[src/rtl/dot_product_engine.sv]
// Dot-product accelerator: fetches strided A/B vectors through one read port
// and multiply-accumulates them with optional signed mode and saturation.
module dot_product_engine #(
    parameter int DATA_W   = 32,
    parameter int ADDR_W   = 32,
    parameter int LEN_W    = 16,
    parameter int ACC_W    = 32,
    parameter bit SATURATE = 1'b0
) (
    input  logic              clk,
    input  logic              reset_n,
    input  logic              start,
    input  logic              signed_mode,
    input  logic [ADDR_W-1:0] base_a,
    input  logic [ADDR_W-1:0] base_b,
    input  logic [ADDR_W-1:0] stride,
    input  logic [LEN_W-1:0]  length,
    output logic              mem_req,
    output logic [ADDR_W-1:0] mem_addr,
    input  logic [DATA_W-1:0] mem_rdata,
    input  logic              mem_rvalid,
    output logic              busy,
    output logic              done,
    output logic [ACC_W-1:0]  result,
    output logic              overflow
);

    localparam int PROD_W = 2 * DATA_W;
    localparam int SUM_W  = ((PROD_W > ACC_W) ? PROD_W : ACC_W) + 1;

    typedef enum logic [2:0] {IDLE, RD_A, WT_A, RD_B, WT_B, MAC, DONE} state_t;

    state_t state, state_nxt;

    logic              signed_q;
    logic [ADDR_W-1:0] stride_q;
    logic [LEN_W-1:0]  len_q;
    logic [LEN_W-1:0]  idx;
    logic [ADDR_W-1:0] ptr_a;
    logic [ADDR_W-1:0] ptr_b;
    logic [DATA_W-1:0] op_a;
    logic [DATA_W-1:0] op_b;

    logic [PROD_W-1:0]      ext_a, ext_b, prod;
    logic [SUM_W-1:0]       acc_ext, prod_ext, sum;
    logic [SUM_W-ACC_W:0]   sum_hi;
    logic                   mac_ovf;
    logic [ACC_W-1:0]       mac_result;
    logic                   last_elem;

    always_ff @(posedge clk or negedge reset_n) begin
        if (!reset_n) state <= IDLE;
        else          state <= state_nxt;
    end

    assign last_elem = (idx == len_q - LEN_W'(1));

    // NOTE: every variable driven here gets a default first so no path can infer a latch.
    always_comb begin
        state_nxt = state;
        case (state)
            IDLE:    if (start) state_nxt = (length != '0) ? RD_A : DONE;
            RD_A:    state_nxt = WT_A;
            WT_A:    if (mem_rvalid) state_nxt = RD_B;
            RD_B:    state_nxt = WT_B;
            WT_B:    if (mem_rvalid) state_nxt = MAC;
            MAC:     state_nxt = last_elem ? DONE : RD_A;
            DONE:    state_nxt = IDLE;
            default: state_nxt = IDLE;
        endcase
    end

    // Sign-extending both operands lets one multiplier serve both modes; the
    // low PROD_W bits are exact for signed and unsigned products alike.
    always_comb begin
        ext_a      = {{DATA_W{signed_q & op_a[DATA_W-1]}}, op_a};
        ext_b      = {{DATA_W{signed_q & op_b[DATA_W-1]}}, op_b};
        prod       = ext_a * ext_b;
        acc_ext    = {{(SUM_W-ACC_W){signed_q & result[ACC_W-1]}}, result};
        prod_ext   = {{(SUM_W-PROD_W){signed_q & prod[PROD_W-1]}}, prod};
        sum        = acc_ext + prod_ext;
        sum_hi     = sum[SUM_W-1:ACC_W-1];
        mac_ovf    = signed_q ? !((&sum_hi) || !(|sum_hi)) : (|sum[SUM_W-1:ACC_W]);
        mac_result = sum[ACC_W-1:0];
        if (mac_ovf && SATURATE) begin
            if (!signed_q)          mac_result = '1;
            else if (sum[SUM_W-1])  mac_result = {1'b1, {(ACC_W-1){1'b0}}};
            else                    mac_result = {1'b0, {(ACC_W-1){1'b1}}};
        end
    end

    // Outputs are registered from the next state so they line up with it.
    // NOTE: sequential state uses non-blocking assignments so all registers update together.
    always_ff @(posedge clk or negedge reset_n) begin
        if (!reset_n) begin
            mem_req  <= 1'b0;
            mem_addr <= '0;
            busy     <= 1'b0;
            done     <= 1'b0;
            result   <= '0;
            overflow <= 1'b0;
            signed_q <= 1'b0;
            stride_q <= '0;
            len_q    <= '0;
            idx      <= '0;
            ptr_a    <= '0;
            ptr_b    <= '0;
            op_a     <= '0;
            op_b     <= '0;
        end else begin
            mem_req <= (state_nxt == RD_A) || (state_nxt == RD_B);
            busy    <= (state_nxt != IDLE);
            done    <= (state_nxt == DONE);
            case (state)
                IDLE: if (start) begin
                    signed_q <= signed_mode;
                    stride_q <= stride;
                    len_q    <= length;
                    idx      <= '0;
                    ptr_a    <= base_a;
                    ptr_b    <= base_b;
                    result   <= '0;
                    overflow <= 1'b0;
                    mem_addr <= base_a;
                end
                WT_A: if (mem_rvalid) begin
                    op_a     <= mem_rdata;
                    mem_addr <= ptr_b;
                end
                WT_B: if (mem_rvalid) op_b <= mem_rdata;
                MAC: begin
                    result   <= mac_result;
                    if (mac_ovf) overflow <= 1'b1;
                    ptr_a    <= ptr_a + stride_q;
                    ptr_b    <= ptr_b + stride_q;
                    idx      <= idx + LEN_W'(1);
                    mem_addr <= ptr_a + stride_q;
                end
                default: ;
            endcase
        end
    end

endmodule

[config.mk]
export PLATFORM = asap7
export DESIGN_NAME = dot_product_engine
export DESIGN_NICKNAME = d
export VERILOG_FILES = /design/src/rtl/dot_product_engine.sv
export SDC_FILE = /design/constraint.sdc
export NUM_CORES = 2
export LEC_CHECK = 0
export ABC_AREA = 1
export BUFFER_PORTS_ARGS = -buffer_cell BUFx2_ASAP7_75t_R
export CAP_MARGIN = 10
export CORE_UTILIZATION = 35
export CORNER = BC
export CTS_CLUSTER_DIAMETER = 8
export DETAILED_ROUTE_END_ITERATION = 10
export GPL_ROUTABILITY_DRIVEN = 0
export PLACE_DENSITY_LB_ADDON = 0.1
export SLEW_MARGIN = 20
export SYNTH_ARGS = -nofsm -noshare
export SYNTH_HDL_FRONTEND = slang
export SYNTH_SLANG_ARGS = --single-unit
[constraint.sdc]
# times in ps, capacitances in fF
create_clock -name clk -period 1200 [get_ports clk]
set_input_delay 120 -clock clk [delete_from_list [all_inputs] [get_ports clk]]
set_output_delay 120 -clock clk [all_outputs]
set_load 0.5 [all_outputs]
==> metrics <==
final setup vio count 0; CTS tree built; total grt overflow 0; hold slack 37.9 ps; Post-Route Setup TNS 0 ps; post-synth top area share 0.233; CP Max Fanout 17; row count 187; vias post-DR 66100; WHS Path Cells 1; die width 52.8 um; Slew Viols, Final 0; Largest delay share family, worst path simple AND/OR/NAND/NOR gates; clock latency on the worst-skew pair 83 ps; period utilization 0.934; area of the die 0.00279 mm2; hold_sp result[4]$_DFFE_PN0P_; CTS max path bufs 3; CTS sink cnt 264; Post-DP HPWL 21700 um; R2R cell count 43; Area Growth Syn to Fin 6.57%; RSZ-0062 raised after global routing no; critical path arrival 1179 ps; max_cap viols 0; WS Path Type reg2reg; ys flop type DFFASRHQNx1; fraction of layout cells with a size suffix above 1 0.163; syn_area_per_cell 0.107 um2; terminus of the critical flop-to-flop path overflow$_DFFE_PN0P_; CTS Hold Bufs 0; Post-synth ARST share 1.00; Starting Density 0.352; mapped cell area 903 um2; nets 9897; worst reg-to-reg setup slack 79 ps; Initial DRT Pass Iterations 4; largest net degree at the start of global routing 101; type of the worst min-delay path reg2reg; total core area 0.00256 mm2; final hold violations 0; Slew @ Worst Pin 237 ps; Synth Register Bits 264; CTS Buf Count 46; Worst setup EP type flip-flop; CTS Root Cell BUFx16f; Crit path top cell by count NAND2x1; Die H 52.8 um; Synth cell types 42; crit start category flip-flop; FMAX 0.892 GHz; post-CTS sizing 0; vias in the first global route 62000; drt wl/cell 2.78 um; clk slew on worst S/H paths 10 ps; # IOs 217; critical path required time 1258 ps; # port buffers 216; first-pass GRT wire length 38400 um; Synth area leaders FAx1 (23%), NOR2x1 (15%), INVx1 (11%); Post-Synthesis Cells 8406; Remaining DRCs 0; leading area contributor after synthesis FAx1; Slew Limit Headroom 0.259; critical path's largest stage delay 99 ps; # H-tree levels 2; diode count 0; Worst Clk Skew 16.2 ps; Post-CTS Setup Repair Bufs 0; reg-to-reg critical path startpoint op_b[4]$_DFFE_PN0P_; sequential share of the synthesized area 0.111; post-route ant nets 0; vias per std cell 7.09; final WL 25900 um; Initial DRC Count 1288; sink of the worst hold path result[4]$_DFFE_PN0P_; fin crit period 1121 ps; GRT Resource Usage Total 0.112; Worst Path Buf+Inv 7; status completed; yosys warns 1; crit path max-delay cell type DFFASRHQNx1
[per-layer routing]
metal	share of wire	wire length, um	GRT usage	vias to the layer above
M3	0.49	12600	0.226	3298
M7	0	0	0	-
M4	0.087	2250	0.0280	319
M2	0.40	10400	0.273	39600
M1	-	-	-	22800
M5	0.023	594	0.0162	8
M6	0.00015	4	0	0
[cell families (layout without fill, tap and decap cells)]
logic type | count (synthesis) | in the layout | synth area share
adders and majority gates | 1055 | 1055 | 0.237
other | 1 | 264 | 0.0000484
buffers and inverters | 2704 | 2789 | 0.143
AOI/OAI and AO/OA | 1346 | 1346 | 0.166
and+or+nand+nor | 2544 | 2544 | 0.256
DFF | 264 | 264 | 0.111
xor gates and xnor gates | 492 | 492 | 0.0874
[metrics by stage]
stage / utilization / worst slack, ps / area [um2] / cells
floorplan: - / 201 / 915 / 8669
global placement: 0.365 / 90.9 / 934 / 9229
detailed placement: 0.365 / 87.5 / 934 / 9229
CTS: 0.375 / 87.2 / 962 / 9315
global route: 0.376 / 30.1 / 962 / 9317
finish: 0.376 / 79.0 / 962 / 9317
[area by class of cell]
type / count / area [um2]
clock buffers: 54 / 20.8
repair buffers: 362 / 30.5
fillers: 13800 / 1600
multi-input cells: 5437 / 674
inverters: 2341 / 103
well taps: 563 / 16.4
flip-flops and latches: 264 / 100
tie cells: 264 / 11.5
clock inverters: 32 / 6.62
[synthesized netlist by cell type, drive strengths merged (59+ instances only)]
cell and number:
OAI21 329, NAND2 417, FA 1032, AND3 116, AO21 392, INV 2341, AND2 332, XOR2 433
DFFASRHQN 264, AOI22 66, NAND3 74, AOI21 302, BUF 363, NOR2 1553, XNOR2 59
[how the worst max path moves through the flow]
| stage | cells past startpoint | endpoint | start | slack (ps) |
|---|---|---|---|---|
| floorplan | 45 | overflow$_DFFE_PN0P_ | op_a[31]$_DFFE_PN0P_ | 201 |
| global placement | 41 | overflow$_DFFE_PN0P_ | op_b[4]$_DFFE_PN0P_ | 91 |
| detailed placement | 41 | overflow$_DFFE_PN0P_ | op_b[4]$_DFFE_PN0P_ | 87 |
| CTS | 41 | overflow$_DFFE_PN0P_ | op_b[4]$_DFFE_PN0P_ | 87 |
| global route | 42 | overflow$_DFFE_PN0P_ | op_b[4]$_DFFE_PN0P_ | 30 |
| finish | 43 | overflow$_DFFE_PN0P_ | op_b[4]$_DFFE_PN0P_ | 79 |
[registers in the layout (all words and copies together) (netlist names), 16 cells and up]
signal	cells
idx	16
mem_addr	32
ptr_b	32
result	32
op_a	32
stride_q	32
op_b	32
ptr_a	32
len_q	16
[layout by cell type (no fill, tap or decap), types with 36 or more instances in the layout]
| cell type | n |
|---|---|
| AO32x1 | 52 |
| NOR2x1 | 1542 |
| AOI22x1 | 66 |
| DFFASRHQNx1 | 264 |
| OA211x2 | 36 |
| AO21x1 | 392 |
| NAND3x1 | 74 |
| TIEHIx1 | 264 |
| INVx1 | 2334 |
| OAI21x1 | 329 |
| AO22x1 | 37 |
| BUFx24 | 41 |
| AOI21x1 | 302 |
| FAx1 | 1032 |
| AND3x1 | 114 |
| AND2x2 | 332 |
| OA21x2 | 57 |
| XOR2x2 | 432 |
| NAND2x1 | 407 |
| BUFx2 | 219 |
| XNOR2x2 | 59 |
| BUFx3 | 119 |
Power is left out: the tool's default activity adds up to more than one toggle a clock period on the data nets, which glitch-free logic cannot reach.
